[src/rtl/fsk_ctrl_pkg.sv]
// fsk_tx_ctrl shared types and constants.
// Defines state_t, byte_t, sync and byte-slot sizes, plus byte_slot().
package fsk_ctrl_pkg;

  typedef enum logic [2:0] {
    IDLE,
    PREAMBLE,
    SYNC,
    DATA,
    GAP
  } state_t;

  typedef logic [7:0] byte_t;

  localparam logic [15:0] SYNC_WORD_DEF = 16'hD391;
  localparam int SYNC_LEN = 16;

`ifdef FSK_TX_PARITY_EN
  localparam int BITS_PER_BYTE = 9;
`else
  localparam int BITS_PER_BYTE = 8;
`endif

  function automatic int max_int(input int a, input int b);
    return (a > b) ? a : b;
  endfunction

  // Byte slot left-aligned in 16 bits, MSB sent first.
  // With parity, the even-parity bit follows bit 0.
  function automatic logic [15:0] byte_slot(input byte_t d);
`ifdef FSK_TX_PARITY_EN
    return {d, ^d, 7'b0};
`else
    return {d, 8'b0};
`endif
  endfunction

endpackage

[src/rtl/fsk_tx_ctrl_if.sv]
// Payload byte stream into fsk_tx_ctrl.
// s_valid/s_data/s_last from source, s_ready back.
interface fsk_tx_ctrl_if;
  import fsk_ctrl_pkg::*;

  logic  s_valid;
  byte_t s_data;
  logic  s_last;
  logic  s_ready;

  modport master (
    output s_valid,
    output s_data,
    output s_last,
    input  s_ready
  );

  modport slave (
    input  s_valid,
    input  s_data,
    input  s_last,
    output s_ready
  );

endinterface

[src/rtl/fsk_bit_timer.sv]
// Bit period counter: 0..BIT_PERIOD-1 while run.
// Ports: clk, reset, clear, run in; bit_end out.
module fsk_bit_timer #(
  parameter int BIT_PERIOD = 512
) (
  input  logic clk,
  input  logic reset,
  input  logic clear,
  input  logic run,
  output logic bit_end
);

  localparam int CW = $clog2(BIT_PERIOD);
  localparam logic [CW-1:0] LAST = CW'(BIT_PERIOD - 1);

  logic [CW-1:0] cnt;

  assign bit_end = run && (cnt == LAST);

  always_ff @(posedge clk or posedge reset) begin
    if (reset) begin
      cnt <= '0;
    end else if (clear) begin
      cnt <= '0;
    end else if (run) begin
      cnt <= bit_end ? '0 : cnt + 1'b1;
    end
  end

endmodule

[src/rtl/fsk_tx_ctrl.sv]
// FSK frame sequencer: preamble, sync, payload, gap.
// Ports: clk, reset, s (stream slave), mod_din,
// mod_enable, busy, bit_strobe, underrun.
// Option: FSK_TX_PARITY_EN adds even parity per byte.
module fsk_tx_ctrl
  import fsk_ctrl_pkg::*;
#(
  parameter int          BIT_PERIOD    = 512,
  parameter int          PREAMBLE_BITS = 16,
  parameter logic [15:0] SYNC_WORD     = SYNC_WORD_DEF,
  parameter int          GAP_BITS      = 4
) (
  input  logic         clk,
  input  logic         reset,
  fsk_tx_ctrl_if.slave s,
  output logic         mod_din,
  output logic         mod_enable,
  output logic         busy,
  output logic         bit_strobe,
  output logic         underrun
);

  localparam int IMAX = max_int(
    max_int(PREAMBLE_BITS, SYNC_LEN),
    max_int(GAP_BITS, BITS_PER_BYTE));
  localparam int IW = $clog2(IMAX);

  localparam logic [IW-1:0] PRE_LAST  = IW'(PREAMBLE_BITS - 1);
  localparam logic [IW-1:0] SYNC_LAST = IW'(SYNC_LEN - 1);
  localparam logic [IW-1:0] BYTE_LAST = IW'(BITS_PER_BYTE - 1);
  localparam logic [IW-1:0] GAP_LAST  = IW'(GAP_BITS - 1);

  state_t        st;
  logic [IW-1:0] idx;
  logic [15:0]   sh;
  logic          last_q;
  logic          bit_end;
  logic          load;
  logic [15:0]   slot;

  fsk_bit_timer #(
    .BIT_PERIOD(BIT_PERIOD)
  ) u_timer (
    .clk    (clk),
    .reset  (reset),
    .clear  (st == IDLE),
    .run    (st != IDLE),
    .bit_end(bit_end)
  );

  // Next byte is needed after sync and after
  // every byte that did not carry s_last.
  always_comb begin
    load = 1'b0;
    unique case (1'b1)
      (st == SYNC):
        load = bit_end && (idx == SYNC_LAST);
      (st == DATA):
        load = bit_end && (idx == BYTE_LAST)
               && !last_q;
      default:
        load = 1'b0;
    endcase
  end

  assign slot       = byte_slot(s.s_data);
  assign s.s_ready  = load;
  assign underrun   = load && !s.s_valid;
  assign bit_strobe = bit_end;
  assign busy       = (st != IDLE);

  always_ff @(posedge clk or posedge reset) begin
    if (reset) begin
      st         <= IDLE;
      idx        <= '0;
      sh         <= '0;
      last_q     <= 1'b0;
      mod_din    <= 1'b0;
      mod_enable <= 1'b0;
    end else if (load) begin
      idx <= '0;
      if (s.s_valid) begin
        st      <= DATA;
        last_q  <= s.s_last;
        mod_din <= slot[15];
        sh      <= {slot[14:0], 1'b0};
      end else begin
        st         <= GAP;
        mod_din    <= 1'b0;
        mod_enable <= 1'b0;
      end
    end else begin
      unique case (st)
        IDLE: begin
          if (s.s_valid) begin
            st         <= PREAMBLE;
            idx        <= '0;
            mod_enable <= 1'b1;
            mod_din    <= 1'b1;
          end
        end
        PREAMBLE: begin
          if (bit_end) begin
            if (idx == PRE_LAST) begin
              st      <= SYNC;
              idx     <= '0;
              mod_din <= SYNC_WORD[15];
              sh      <= {SYNC_WORD[14:0], 1'b0};
            end else begin
              idx     <= idx + 1'b1;
              mod_din <= ~mod_din;
            end
          end
        end
        SYNC, DATA: begin
          if (bit_end) begin
            // Only a last-tagged byte reaches here
            // at its final bit; others load above.
            if (st == DATA && idx == BYTE_LAST) begin
              st         <= GAP;
              idx        <= '0;
              mod_din    <= 1'b0;
              mod_enable <= 1'b0;
            end else begin
              idx     <= idx + 1'b1;
              mod_din <= sh[15];
              sh      <= {sh[14:0], 1'b0};
            end
          end
        end
        GAP: begin
          if (bit_end) begin
            if (idx == GAP_LAST) begin
              st  <= IDLE;
              idx <= '0;
            end else begin
              idx <= idx + 1'b1;
            end
          end
        end
        default: st <= IDLE;
      endcase
    end
  end

endmodule
[src/flat_wrapper.sv]
// flat-port wrapper written by rule: the top's interface ports become plain ports
module fsk_tx_ctrl_flat import fsk_ctrl_pkg::*;
#(
  parameter int          BIT_PERIOD    = 512,
  parameter int          PREAMBLE_BITS = 16,
  parameter logic [15:0] SYNC_WORD     = SYNC_WORD_DEF,
  parameter int          GAP_BITS      = 4
)
  (clk, reset, mod_din, mod_enable, busy, bit_strobe, underrun, s_s_valid, s_s_data, s_s_last, s_s_ready);
  fsk_tx_ctrl_if s_i ();
  input  logic clk;
  input  logic reset;
  output logic mod_din;
  output logic mod_enable;
  output logic busy;
  output logic bit_strobe;
  output logic underrun;
  input wire logic [$bits(s_i.s_valid)-1:0] s_s_valid;
  input wire logic [$bits(s_i.s_data)-1:0] s_s_data;
  input wire logic [$bits(s_i.s_last)-1:0] s_s_last;
  output wire logic [$bits(s_i.s_ready)-1:0] s_s_ready;
  assign s_i.s_valid = s_s_valid;
  assign s_i.s_data = s_s_data;
  assign s_i.s_last = s_s_last;
  assign s_s_ready = s_i.s_ready;
  fsk_tx_ctrl #(.BIT_PERIOD(BIT_PERIOD), .PREAMBLE_BITS(PREAMBLE_BITS), .SYNC_WORD(SYNC_WORD), .GAP_BITS(GAP_BITS)) u_core (.clk(clk), .reset(reset), .s(s_i), .mod_din(mod_din), .mod_enable(mod_enable), .busy(busy), .bit_strobe(bit_strobe), .underrun(underrun));
endmodule
[config.mk]
export PLATFORM = asap7
export DESIGN_NAME = fsk_tx_ctrl_flat
export DESIGN_NICKNAME = d
export VERILOG_FILES = /design/src/rtl/fsk_ctrl_pkg.sv /design/src/rtl/fsk_tx_ctrl_if.sv /design/src/rtl/fsk_bit_timer.sv /design/src/rtl/fsk_tx_ctrl.sv /design/src/flat_wrapper.sv
export SDC_FILE = /design/constraint.sdc
export NUM_CORES = 1
export LEC_CHECK = 0
export ABC_AREA = 1
export BUFFER_PORTS_ARGS = -buffer_cell BUFx2_ASAP7_75t_R
export CELL_PAD_IN_SITES_DETAIL_PLACEMENT = 0
export CELL_PAD_IN_SITES_GLOBAL_PLACEMENT = 1
export CORE_MARGIN = 0.75
export CORE_UTILIZATION = 49
export CORNER = TC
export CTS_CLUSTER_SIZE = 25
export DETAILED_ROUTE_END_ITERATION = 6
export GPL_TIMING_DRIVEN = 0
export PLACE_DENSITY_LB_ADDON = 0.2
export SLEW_MARGIN = 20
export SYNTH_ARGS = -nofsm -noshare
export SYNTH_HDL_FRONTEND = slang
export SYNTH_SLANG_ARGS = --single-unit
[constraint.sdc]
# times in ps, capacitances in fF
create_clock -name clk -period 390 [get_ports clk]
set_input_delay 58.5 -clock clk [delete_from_list [all_inputs] [get_ports clk]]
set_output_delay 58.5 -clock clk [all_outputs]
set_load 1 [all_outputs]
Word-level counts from Yosys, hierarchy flattened
Cells that the tools add are included. W data, S select, Z words.

Flip-flop bits (word level): 35. Input bits: 12. Output and inout bits: 6. Word-level logic and storage cells: 93.

$add $sub $neg: 2. Eq/ne operators: 18. Multiplexer cells: 43. Bitwise logic cells: 1. Reductions and logical operators: 22.

Operators with widths (number): $mux W16 (6); $mux W4 (8); $pmux W16 S2 (1); $mux W3 (9); $mux W9 (3); $ne A3 B1 Y1 const B (6); $pmux W4 S4 (1); $pmux W3 S4 (1); $mux W1 (11); $reduce_and A5 Y1 (2); $add A9 B1 Y9 const B (1); $eq A9 B9 Y1 const B (1); $reduce_bool A3 Y1 (3); $reduce_and A7 Y1 (1); $eq A3 B2 Y1 const B (2); $logic_and A1 B1 Y1 (6); $ne A3 B2 Y1 const B (2); $reduce_and A6 Y1 (1); $reduce_bool A5 Y1 (1); $add A4 B1 Y4 const B (1); $eq A4 B2 Y1 const B (1); $eq A4 B3 Y1 const B (1); $eq A4 B4 Y1 const B (1); $ne A2 B2 Y1 const B (2); 12 further kinds (14).

Depth between registers and ports, before layout
Gate-level depths: netlist (run 1).

Depth after elaboration: 7. Gate-level depth with buffers: 12.

By module
From an unflattened synthesis (run 1), not the netlist that was laid out.

Cells, all modules: 249. Area total of the unflattened synthesis: 33.359 um^2.

By module, submodules not included: fsk_tx_ctrl (instances 1, cells each 194, area each 25.107 um^2); fsk_bit_timer (instances 1, cells each 55, area each 8.252 um^2).

Least setup slack after synthesis (run 1)
No wires, ideal clock.

Path type: reg2reg. Start: register u_core.st[2]. End: register u_core.sh[1]. Library setup time: 21.6 ps. Arrival time: 323.1 ps. Required time: 368.4 ps. Setup slack: 45.4 ps. Stages on the path, launching flop included: 13. Path buffers: 2. Period minus slack after synthesis: 344.6 ps. Cells stage by stage: DFFASRHQNx1 > BUFx6f > INVx6 > NOR2x2 > INVx4 > NOR3x1 > AOI21x1 > INVx2 > NAND2x2 > NAND2x2 > BUFx12f > AO21x1 > NAND2x2.

Word-level cells in the longest chain between the ends: 7.

Ends and longest elaborated chain: from (decl) (RTL line fsk_tx_ctrl.sv:33) `state_t st;`; from (signal assigned) (RTL line fsk_tx_ctrl.sv:74) `st <= IDLE;`; from (signal assigned) (RTL line fsk_tx_ctrl.sv:83) `st <= DATA;`; from (signal assigned) (RTL line fsk_tx_ctrl.sv:88) `st <= GAP;`; $reduce_bool A3 Y1 (RTL line fsk_tx_ctrl.sv:47) `.run (st != IDLE),`; $logic_and A1 B1 Y1 (RTL line fsk_bit_timer.sv:18) `assign bit_end = run && (cnt == LAST);`; $logic_and A1 B1 Y1 (RTL line fsk_tx_ctrl.sv:59) `load = bit_end && (idx == BYTE_LAST)`; $logic_and A1 B1 Y1 (RTL line fsk_tx_ctrl.sv:60) `&& !last_q;`; $pmux W1 S2 (RTL line fsk_tx_ctrl.sv:55) `unique case (1'b1)`; $ne A3 B1 Y1 (no source line) (tied with other cells); $reduce_and A6 Y1 (no source line); to (signal assigned) (RTL line fsk_tx_ctrl.sv:86) `sh <= {slot[14:0], 1'b0};`; to (signal assigned) (RTL line fsk_tx_ctrl.sv:108) `sh <= {SYNC_WORD[14:0], 1'b0};`; to (signal assigned) (RTL line fsk_tx_ctrl.sv:127) `sh <= {sh[14:0], 1'b0};`; to (decl) (RTL line fsk_tx_ctrl.sv:35) `logic [15:0] sh;`.

Several ways; a longest one is shown, not always the timed one. A chain may end at the register's enable or synchronous reset.

Worst setup path in the final report (run 1)
Start: register u_core.u_timer.cnt[0]. End: output underrun.

Word-level cells in the longest chain between the ends: 6.

Ends and longest elaborated chain: from (decl) (RTL line fsk_bit_timer.sv:16) `logic [CW-1:0] cnt;`; from (signal assigned) (RTL line fsk_bit_timer.sv:26) `cnt <= bit_end ? '0 : cnt + 1'b1;`; $eq A9 B9 Y1 * (RTL line fsk_bit_timer.sv:18); $logic_and A1 B1 Y1 * (RTL line fsk_bit_timer.sv:18); $logic_and A1 B1 Y1 (RTL line fsk_tx_ctrl.sv:59); $logic_and A1 B1 Y1 (RTL line fsk_tx_ctrl.sv:60); $pmux W1 S2 * (RTL line fsk_tx_ctrl.sv:55); $logic_and A1 B1 Y1 * (RTL line fsk_tx_ctrl.sv:68) `assign underrun = load && !s.s_valid;`; to (decl) (RTL line flat_wrapper.sv:17) `output logic underrun;`.

Every way passes the cells marked *; elsewhere a longest branch is shown, timed or not.

==> results of run 1 <==
## Yosys cell counts, drive strengths merged
cell type	n
BUF	8
DFFASRHQN	34
NAND2	35
NAND3	14
AND2	7
OA21	5
OAI21	25
AND3	14
TIEHI	1
OA211	4
NOR3	5
NOR2	35
INV	36
OR3	7
AOI21	9
OR2	2
AO21	18
## worst max-delay path, stage by stage (launching register included)
cell and delay (ps):
DFFASRHQNx1 72, NOR2x1 27, NAND2x2 30, NOR2x2 24
NAND3x2 28, NOR2x2 25, NAND2x2 20, NOR2x1 13
BUFx2 22
## power by group
part,total (uW),leakage [uW],internal [uW],switching [uW]
Sequential,138,0.00534,120,18.0
Combinational,322,0.0230,122,200
Clock,53.9,0.000554,19.1,34.8
## state kept, by name (all words and copies together) (netlist names)
register / cells
u_core.sh: 15
u_core.u_timer.cnt: 9
u_core.idx: 4
u_core.st: 3
u_core.last_q: 1
u_core.mod_din: 1
u_core.mod_enable: 1
## cells in the final DEF, fill, tap and decap left out, types with 2 or more instances in the layout
cell / synthesis / routed
NAND3x1: 13 / 12
TIEHIx1: 1 / 34
INVx1: 32 / 31
NAND2x1: 28 / 28
INVx2: 1 / 2
AND3x1: 14 / 14
INVx4: 1 / 2
AO21x1: 18 / 18
NAND2x2: 7 / 7
OA21x2: 5 / 5
OAI21x1: 25 / 25
AND2x2: 7 / 7
BUFx3: 3 / 16
DFFASRHQNx1: 34 / 34
OR3x1: 7 / 7
AOI21x1: 9 / 9
NOR2x2: 3 / 3
NOR2x1: 32 / 32
BUFx2: 1 / 25
NAND3x2: 1 / 2
NOR3x1: 5 / 5
OR2x2: 2 / 2
OA211x2: 4 / 4
BUFx6f: 1 / 2
## metrics by stage
| step | power, uW | utilization |
|---|---|---|
| 6_report | 515 | 0.605 |
| 5_1_grt | 539 | 0.605 |
| 4_1_cts | 518 | 0.597 |
| 3_5_place_dp | 460 | 0.577 |
| 3_3_place_gp | 459 | 0.577 |
| 2_1_floorplan | 424 | - |
## worst paths after layout
path                                       start       endpoint  slack (ps)  cells past startpoint
min in group asynchronous                  reset  u_core.sh[13]          34                      2
min reg2reg                        u_core.sh[10]  u_core.sh[10]          64                      3
max in group asynchronous                  reset  u_core.idx[3]         318                      2
max reg2reg                u_core.u_timer.cnt[0]   u_core.sh[1]          22                     10
max                        u_core.u_timer.cnt[0]       underrun          17                      8
min                                     s_s_last  u_core.last_q          22                      2
## final cells by class
type / instances / area share
sequential: 34 / 0.314
timing repair buffer: 31 / 0.0601
clock buffer: 7 / 0.0124
tap: 60 / 0.0427
inverter: 36 / 0.0430
multi-input combinational: 180 / 0.467
clock inverter: 1 / 0.00178
buffer: 7 / 0.0224
tie: 34 / 0.0363
## kinds of logic (layout without fill, tap and decap cells)
family / count (synthesis) / after routing / synth area share
simple gates: 119 / 119 / 0.361
compound gates: 61 / 61 / 0.188
buf+inv: 44 / 82 / 0.0782
flops: 34 / 34 / 0.372
other cells: 1 / 34 / 0.00126
## layer usage
layer	vias up	routed length, um	part of all wire	GRT usage
M1	940	-	-	-
M2	1321	233	0.39	0.179
M3	107	305	0.51	0.162
M4	17	42	0.070	0.0194
M5	0	13	0.022	0.0207
M6	0	0	0	0
M7	-	0	0	0
## timing repair
| action | CTS | global route |
|---|---|---|
| setup buffers | 8 | 6 |
| setup endpoints to repair | 2 | 1 |
| pin swaps | 2 | 0 |
| gates resized for setup | 4 | 0 |
==> results.py, run 1 <==
metrics = {
    "run_status": {
        "status": "finished clean",
    },
    "sta": {
        "setup_ws_ps": 16.8,
        "hold_viol_final": 0,
        "rsz0062_at_grt": "no",
        "slew_headroom": 0.523,
        "skew_ps": 5.84,
        "min_period_ps": 373,
        "totalNegativeSetupSlack_ps": 0,
        "slew_violations": 0,
        "setup_viol": 0,
        "holdWs_ps": 21.6,
        "max_freq_mhz": 2680,
        "worstMarginPinSlew_ps": 153,
        "period_share": 0.957,
    },
    "power_and_ir_drop": {
        "power_density_nw_per_um2": 12500,
        "ir_drop_mv": 3.25,
        "p_leak_uw": 0.0289,
    },
    "clock_tree": {
        "clk_pin_slew_ps": 32,
        "clock-sinks": 34,
        "cts_max_path_buffers": 2,
        "clk-insertion-delay-late_ps": 54,
        "cts_tree": "done",
        "cts_root_buffer": "BUFx2",
        "cts_hold_buf": 0,
        "numCtsBuffers": 5,
        "cts.htree.levels": 2,
    },
    "routing": {
        "drt_pass1_iterations": 3,
        "drt_iter0_drc": 26,
        "routedWlPerCell_um": 1.53,
        "drt-total-wl_um": 596,
        "ant_nets": 0,
        "viasPerCell": 6.12,
        "num_vias": 2385,
        "drc_errors": 0,
    },
    "worst_setup_path": {
        "worstPathRequired_ps": 332,
        "crit_arrival_ps": 315,
        "worstSetupPathType": "reg2out",
        "critPathLaunchType": "flip-flop",
        "endpoint_kind": "primary output",
        "cp_max_fo": 6,
    },
    "floorplan": {
        "die_y_um": 9.91,
        "dieArea_um2": 98.2,
        "fp.dieW_um": 9.91,
        "start_util": 0.511,
        "io_pins": 18,
        "rows": 30,
        "coreArea_um2": 67.8,
    },
    "logic_synthesis": {
        "yosys_warnings": 1,
        "synth_top_area_cell": "DFFASRHQNx1",
        "avgSynthCellArea_um2": 0.134,
        "yosys.area.top_type_share": 0.372,
        "netlist_instances": 259,
        "yosysSeqAreaShare": 0.372,
        "ys_types": 28,
        "netlist_area_um2": 34.7,
        "synthTopCellsByArea": "DFFASRHQNx1, OAI21x1, NOR2x1",
        "synth-seq-cells": 34,
    },
    "grt": {
        "grt_max_degree": 35,
        "first_global_vias": 2228,
        "grt_overflow": 0,
        "grt_pass1_wl_um": 996,
        "grt_usage": 0.0784,
    },
    "placement": {
        "dpl_cell_area_um2": 39.1,
        "place_congestion": 0.546,
        "dp.final_hpwl_um": 437,
        "dpl_worst_slack_ps": 6.49,
        "io_buffers": 17,
        "dp.cells": 369,
    },
    "job": {
        "maxCapViolCount": 0,
    },
    "finish": {
        "fillCellCount": 404,
        "design_area_um2": 41.0,
        "area_delta_synth_final_pct": 18.3,
        "drive_gt1_frac": 0.245,
        "multi_input_area_um2": 19.2,
        "instances_no_fill": 390,
        "diodes": 0,
        "nets": 341,
        "ff_latch_area_um2": 12.9,
    },
    "min_path": {
        "min_path_type": "in2reg",
    },
}
Note: power is estimated with default switching activity, not from simulation.
==> run 2, diff against run 1 <==
- clock period: 390 -> 410 ps (I/O delays scaled with it)
==> run 2 against run 1 <==
Compared with the run above:
- setup slack better by 10 ps
- first-iteration DRC count down 12%
- critical path depth unchanged
- routed wire length down 1.2%
- final area down 1.1%
- largest cell class unchanged
- largest power group unchanged
==> results.py, run 2 (synthesized netlist as in run 1, its figures left out) <==
metrics = {
    "floorplan": {
        "die_y_um": 9.91,
        "io_pins": 18,
        "fp.dieW_um": 9.91,
        "coreArea_um2": 67.8,
        "rows": 30,
        "dieArea_um2": 98.2,
        "start_util": 0.511,
    },
    "sta": {
        "min_period_ps": 383,
        "totalNegativeSetupSlack_ps": 0,
        "hold_viol_final": 0,
        "holdWs_ps": 24.8,
        "skew_ps": 5.76,
        "setup_viol": 0,
        "period_share": 0.934,
        "slew_violations": 0,
        "rsz0062_at_grt": "no",
        "slew_headroom": 0.519,
        "worstMarginPinSlew_ps": 154,
        "max_freq_mhz": 2610,
    },
    "power_and_ir_drop": {
        "power.switching_uw": 241,
        "pwr-share-seq": 0.269,
        "p_sw_frac": 0.492,
        "pwr-share-clk": 0.105,
        "total_power_uw": 490,
        "power_density_nw_per_um2": 12100,
        "p_leak_uw": 0.0279,
        "p_comb_frac": 0.627,
        "internal-power_uw": 249,
        "ir_drop_mv": 2.96,
    },
    "finish": {
        "fillCellCount": 403,
        "largest_register_ffs": 15,
        "diodes": 0,
        "multi_input_area_um2": 19.2,
        "mostFrequentLayoutCells": "DFFASRHQNx1, TIEHIx1, NOR2x1, INVx1, NAND2x1",
        "area_delta_synth_final_pct": 17.0,
        "ff_latch_area_um2": 12.9,
        "drive_gt1_frac": 0.234,
        "regMostFlops": "u_core.sh",
        "nets": 336,
        "top_regs": "u_core.sh (15), u_core.u_timer.cnt (9), u_core.idx (4)",
    },
    "clock_tree": {
        "cts_hold_buf": 0,
        "cts_max_path_buffers": 2,
        "cts_root_buffer": "BUFx2",
        "cts.htree.levels": 2,
        "clock-sinks": 34,
        "cts_tree": "done",
        "clk_pin_slew_ps": 32,
        "clk-insertion-delay-late_ps": 54,
        "numCtsBuffers": 5,
    },
    "routing": {
        "ant_nets": 0,
        "routedWlPerCell_um": 1.53,
        "num_vias": 2376,
        "drt-total-wl_um": 589,
        "drc_errors": 0,
        "drt_pass1_iterations": 3,
        "drt_iter0_drc": 23,
        "viasPerCell": 6.17,
    },
    "worst_setup_path": {
        "endpoint_kind": "primary output",
        "critPathLaunchType": "flip-flop",
        "crit_arrival_ps": 322,
        "reg2reg_to": "u_core.sh[1]",
        "reg2reg_depth": 11,
        "worstPathRequired_ps": 349,
        "worstSetupPathType": "reg2out",
        "cp_max_fo": 6,
        "r2r-start": "u_core.u_timer.cnt[0]",
        "reg2reg_slack_ps": 37,
    },
    "grt": {
        "grt_overflow": 0,
        "grt_pass1_wl_um": 1000,
        "grt_usage": 0.0787,
        "first_global_vias": 2219,
        "grt_max_degree": 35,
    },
    "min_path": {
        "holdPathStages": 2,
        "min_path_type": "in2reg",
        "hold-path-endpoint": "u_core.last_q",
        "hold_path.startpoint": "s_s_last",
    },
    "placement": {
        "place_congestion": 0.546,
        "dp.final_hpwl_um": 437,
        "io_buffers": 17,
    },
    "run_status": {
        "status": "finished clean",
    },
    "job": {
        "maxCapViolCount": 0,
    },
}
[run 2: changes by cell type in the layout (fill, tap and decap cells not counted), sizes merged]
cell  delta
BUF      -5
[run 2: area by class of cell]
cell class                      instances  share of cell area
Buffer                                  7              0.0226
Clock buffer                            7              0.0126
Clock inverter                          1             0.00180
Inverter                               36              0.0435
Multi-Input combinational cell        180               0.472
Sequential cell                        34               0.318
Tap cell                               60              0.0431
Tie cell                               34              0.0367
Timing Repair Buffer                   26              0.0499
[run 2: power by group through the flow]
stage          Sequential [uW]  Combinational, uW  Clock [uW]
2_1_floorplan              132                271           0
3_3_place_gp               134                302           0
3_5_place_dp               135                303           0
4_1_cts                    132                309        52.6
5_1_grt                    133                324        55.5
6_report                   132                307        51.2
[run 2: worst max-delay path by stage]
stage | depth (start not counted) | startpoint | slack, ps | endpoint
2_1_floorplan | 12 | u_core.st[2] | 65 | u_core.sh[1]
3_3_place_gp | 12 | u_core.st[2] | 27 | u_core.sh[11]
3_5_place_dp | 12 | u_core.st[2] | 26 | u_core.sh[11]
4_1_cts | 10 | u_core.st[2] | 0.2 | s_s_ready
5_1_grt | 8 | u_core.u_timer.cnt[0] | 10 | underrun
6_report | 8 | u_core.u_timer.cnt[0] | 27 | underrun
[run 2: timing repair]
action | CTS | global route
pin swaps | 1 | 1
resized for setup | 4 | 0
endpoints found under the hold margin | 0 | 0
setup endpoints to repair | 2 | 2
setup buffers | 5 | 4
[run 2: per-stage QoR]
step / cells / area [um^2] / util / setup slack [ps]
finish: 385 / 40.6 / 0.598 / 26.9
detailed placement: 369 / 39.1 / 0.577 / 26.5
global route: 385 / 40.6 / 0.598 / 10.1
floorplan: 292 / 36.1 / - / 65.4
CTS: 382 / 40.3 / 0.595 / 0.227
global placement: 369 / 39.1 / 0.577 / 26.8
[run 2: worst max-delay path, stage by stage (launching register included)]
cell	delay, ps
DFFASRHQNx1	72
NOR2x1	27
NAND2x2	30
NOR2x2	24
NAND3x2	28
NOR2x2	25
NAND2x2	24
NOR2x1	15
BUFx2	22
[run 2: routing by layer]
| metal | vias to the layer above | track usage | wire length, um |
|---|---|---|---|
| M1 | 930 | - | - |
| M2 | 1327 | 0.183 | 232 |
| M7 | - | 0 | 0 |
| M6 | 0 | 0 | 0 |
| M3 | 102 | 0.161 | 300 |
| M4 | 17 | 0.0194 | 42 |
| M5 | 0 | 0.0207 | 13 |
==> run 3, diff against run 2 <==
- SYNTH_HIERARCHICAL: unset -> 1
- SYNTH_MINIMUM_KEEP_SIZE: unset -> 0
==> run 3 against run 2 <==
Compared with the run above:
- global-route usage down 0.087 points
- sequential share of layout area increased by 0.10 points
- non-clock buffer count rose by 6
- register-to-register slack got worse by 17 ps
- hold slack worse by 3.0 ps
- combinational power fell by 42%
- count of clock-buffer cells in the layout increased by 1
- clock power up 31%
- first-iteration DRC count rose by 39%
==> results.py, run 3 <==
metrics = {
    "floorplan": {
        "dieArea_um2": 95.1,
        "die_y_um": 9.75,
        "rows": 30,
        "coreArea_um2": 66.5,
        "start_util": 0.502,
        "fp.dieW_um": 9.75,
        "io_pins": 18,
    },
    "logic_synthesis": {
        "synth_async_sr_flop_share": 1.00,
        "synth_top_area_cell": "DFFASRHQNx1",
        "netlist_area_um2": 33.4,
        "ys_types": 25,
        "yosysMostFrequentCell": "OAI21x1",
        "yosys.area.top_type_share": 0.386,
        "yosysSeqAreaShare": 0.386,
        "synth-seq-cells": 34,
        "synth_ff_type": "DFFASRHQNx1",
        "yosys_warnings": 34,
        "netlist_instances": 249,
        "synthTopCellsByCount": "OAI21x1, INVx1, DFFASRHQNx1",
        "synthTopCellsByArea": "DFFASRHQNx1, OAI21x1, NOR2x1",
        "avgSynthCellArea_um2": 0.134,
    },
    "placement": {
        "io_buffers": 17,
        "dp.final_hpwl_um": 404,
        "dpl_cell_area_um2": 38.1,
        "place_congestion": 0.554,
    },
    "routing": {
        "drc_errors": 0,
        "ant_nets": 0,
        "wl_m4_um": 37,
        "routed-wl-m3_um": 286,
        "drt_iter0_drc": 32,
        "num_vias": 2316,
        "drt-total-wl_um": 576,
        "m2Wirelength_um": 235,
        "viasPerCell": 6.08,
        "drt_pass1_iterations": 4,
        "routedWlPerCell_um": 1.51,
    },
    "run_status": {
        "status": "finished clean",
    },
    "finish": {
        "nets": 332,
        "drive_gt1_frac": 0.252,
        "top_regs": "u_core/sh (15), u_core/u_timer/cnt (9), u_core/idx (4)",
        "final_util": 0.608,
        "mostFrequentLayoutCells": "OAI21x1, INVx1, DFFASRHQNx1, TIEHIx1, BUFx2",
        "largest_register_ffs": 15,
        "multi_input_area_um2": 18.0,
        "area_delta_synth_final_pct": 21.2,
        "layout_commonest_cell": "OAI21x1",
        "fillCellCount": 396,
        "regMostFlops": "u_core/sh",
        "design_area_um2": 40.4,
        "ff_latch_area_um2": 12.9,
        "diodes": 0,
    },
    "clock_tree": {
        "cts_hold_buf": 0,
        "clk-insertion-delay-late_ps": 52,
        "clk_pin_slew_ps": 33,
        "cts.htree.levels": 2,
        "clock-sinks": 34,
        "cts_root_buffer": "BUFx2",
        "numCtsBuffers": 5,
        "cts_max_path_buffers": 2,
        "cts_tree": "done",
    },
    "worst_setup_path": {
        "path_buf_inv": 5,
        "critPathLaunchType": "flip-flop",
        "slowest_delay_ps": 75,
        "crit_arrival_ps": 333,
        "worstPathRequired_ps": 349,
        "endpoint_kind": "primary output",
        "crit_slowest_cell": "DFFASRHQNx1",
        "worstSetupPathType": "reg2out",
        "cp_common_cell": "INVx3",
        "cp_cell_sequence": "NAND2x2, NOR2x2, INVx3, AND2x4, INVx3, NOR3x2, AND3x4, INVx3, AOI21x1, BUFx6f, BUFx2",
        "cp_max_fo": 7,
        "cp_top_family": "simple AND/OR/NAND/NOR gates",
    },
    "sta": {
        "holdWs_ps": 21.8,
        "slew_violations": 0,
        "period_share": 0.961,
        "hold_viol_final": 0,
        "worstMarginPinSlew_ps": 222,
        "slew_headroom": 0.307,
        "setup_viol": 0,
        "max_freq_mhz": 2540,
        "min_period_ps": 394,
        "skew_ps": 4.77,
        "rsz0062_at_grt": "no",
    },
    "power_and_ir_drop": {
        "ir_drop_mv": 2.33,
        "p_leak_uw": 0.0311,
        "power_density_nw_per_um2": 8190,
        "total_power_uw": 331,
    },
    "grt": {
        "grt_overflow": 0,
        "first_global_vias": 2161,
        "grt_usage": 0.0779,
        "grt_pass1_wl_um": 957,
        "grt_max_degree": 26,
    },
    "min_path": {
        "min_path_type": "in2async",
    },
    "job": {
        "maxCapViolCount": 0,
    },
}
run 3: cell types whose count changed after synthesis, sizes merged, moves of 2 or more:
| cell | previous run | this run |
|---|---|---|
| OAI21 | 25 | 51 |
| NAND2 | 35 | 16 |
| AND3 | 14 | 4 |
| INV | 36 | 44 |
| NAND3 | 14 | 6 |
| AND2 | 7 | 13 |
| NOR2 | 35 | 29 |
| AO21 | 18 | 14 |
| OA211 | 4 | 0 |
| AOI21 | 9 | 12 |
| AOI221 | 0 | 2 |
| OR2 | 2 | 0 |
run 3: logic make-up (layout without fill, tap and decap cells):
logic type | Yosys count | after routing | synth area share
AO/OA/AOI/OAI | 84 | 84 | 0.285
flip-flops | 34 | 34 | 0.386
other | 2 | 34 | 0.00262
buffers and inverters | 51 | 91 | 0.0817
AND/OR/NAND/NOR | 78 | 78 | 0.245
run 3: worst paths after layout:
check                                       start                     to  depth (start not counted)  slack (ps)
worst min register to register  u_core/mod_enable      u_core/mod_enable                          3          63
max in group asynchronous                   reset           u_core/sh[3]                          2         311
min in group clk                      s_s_data[5]          u_core/sh[14]                          3          24
worst max register to register       u_core/st[0]           u_core/sh[7]                         13          20
worst min-delay path                        reset  u_core/u_timer/cnt[1]                          2          22
worst max-delay path                 u_core/st[0]              s_s_ready                         11          16
run 3: repair_timing:
| item | 4_1_cts | 5_1_grt |
|---|---|---|
| resized for setup | 5 | 1 |
| pin swaps | 1 | 1 |
| setup endpoints to repair | 20 | 12 |
| setup buffers | 6 | 9 |
run 3: stage by stage:
stage | TNS, ps | worst slack [ps] | std cells
3_5_place_dp | -902 | -63.8 | 358
3_3_place_gp | -871 | -63.6 | 358
4_1_cts | 0 | 6.70 | 372
6_report | 0 | 16.0 | 381
5_1_grt | 0 | 1.39 | 381
2_1_floorplan | -167 | -16.5 | 281
run 3: area by class of cell:
cell class / count / share of cell area
multi-input combinational: 162 / 0.445
tie: 34 / 0.0368
inverter: 44 / 0.0523
clock buffer: 8 / 0.0202
tap: 60 / 0.0433
sequential: 34 / 0.319
buffer: 7 / 0.0205
timing repair buffer: 32 / 0.0631
run 3: power by group:
part | switching, uW | internal [uW] | leakage (uW)
Sequential | 8.29 | 78.3 | 0.00505
Clock | 33.9 | 33.1 | 0.000955
Combinational | 110 | 68.1 | 0.0251
Total | 152 | 179 | 0.0311
run 3: metal layers:
| metal | up-vias | share of wire | track usage |
|---|---|---|---|
| M7 | - | 0 | 0 |
| M3 | 95 | 0.50 | 0.157 |
| M2 | 1291 | 0.41 | 0.180 |
| M5 | 0 | 0.028 | 0.0234 |
| M6 | 0 | 0 | 0 |
| M4 | 23 | 0.064 | 0.0186 |
| M1 | 907 | - | - |
run 3: worst register-to-register path, delay by kind of cell, from the launching register on:
kind            cells  stage delay (ps)
simple gates        6              135
buf+inv             4               89
flops               1               75
compound gates      3               73
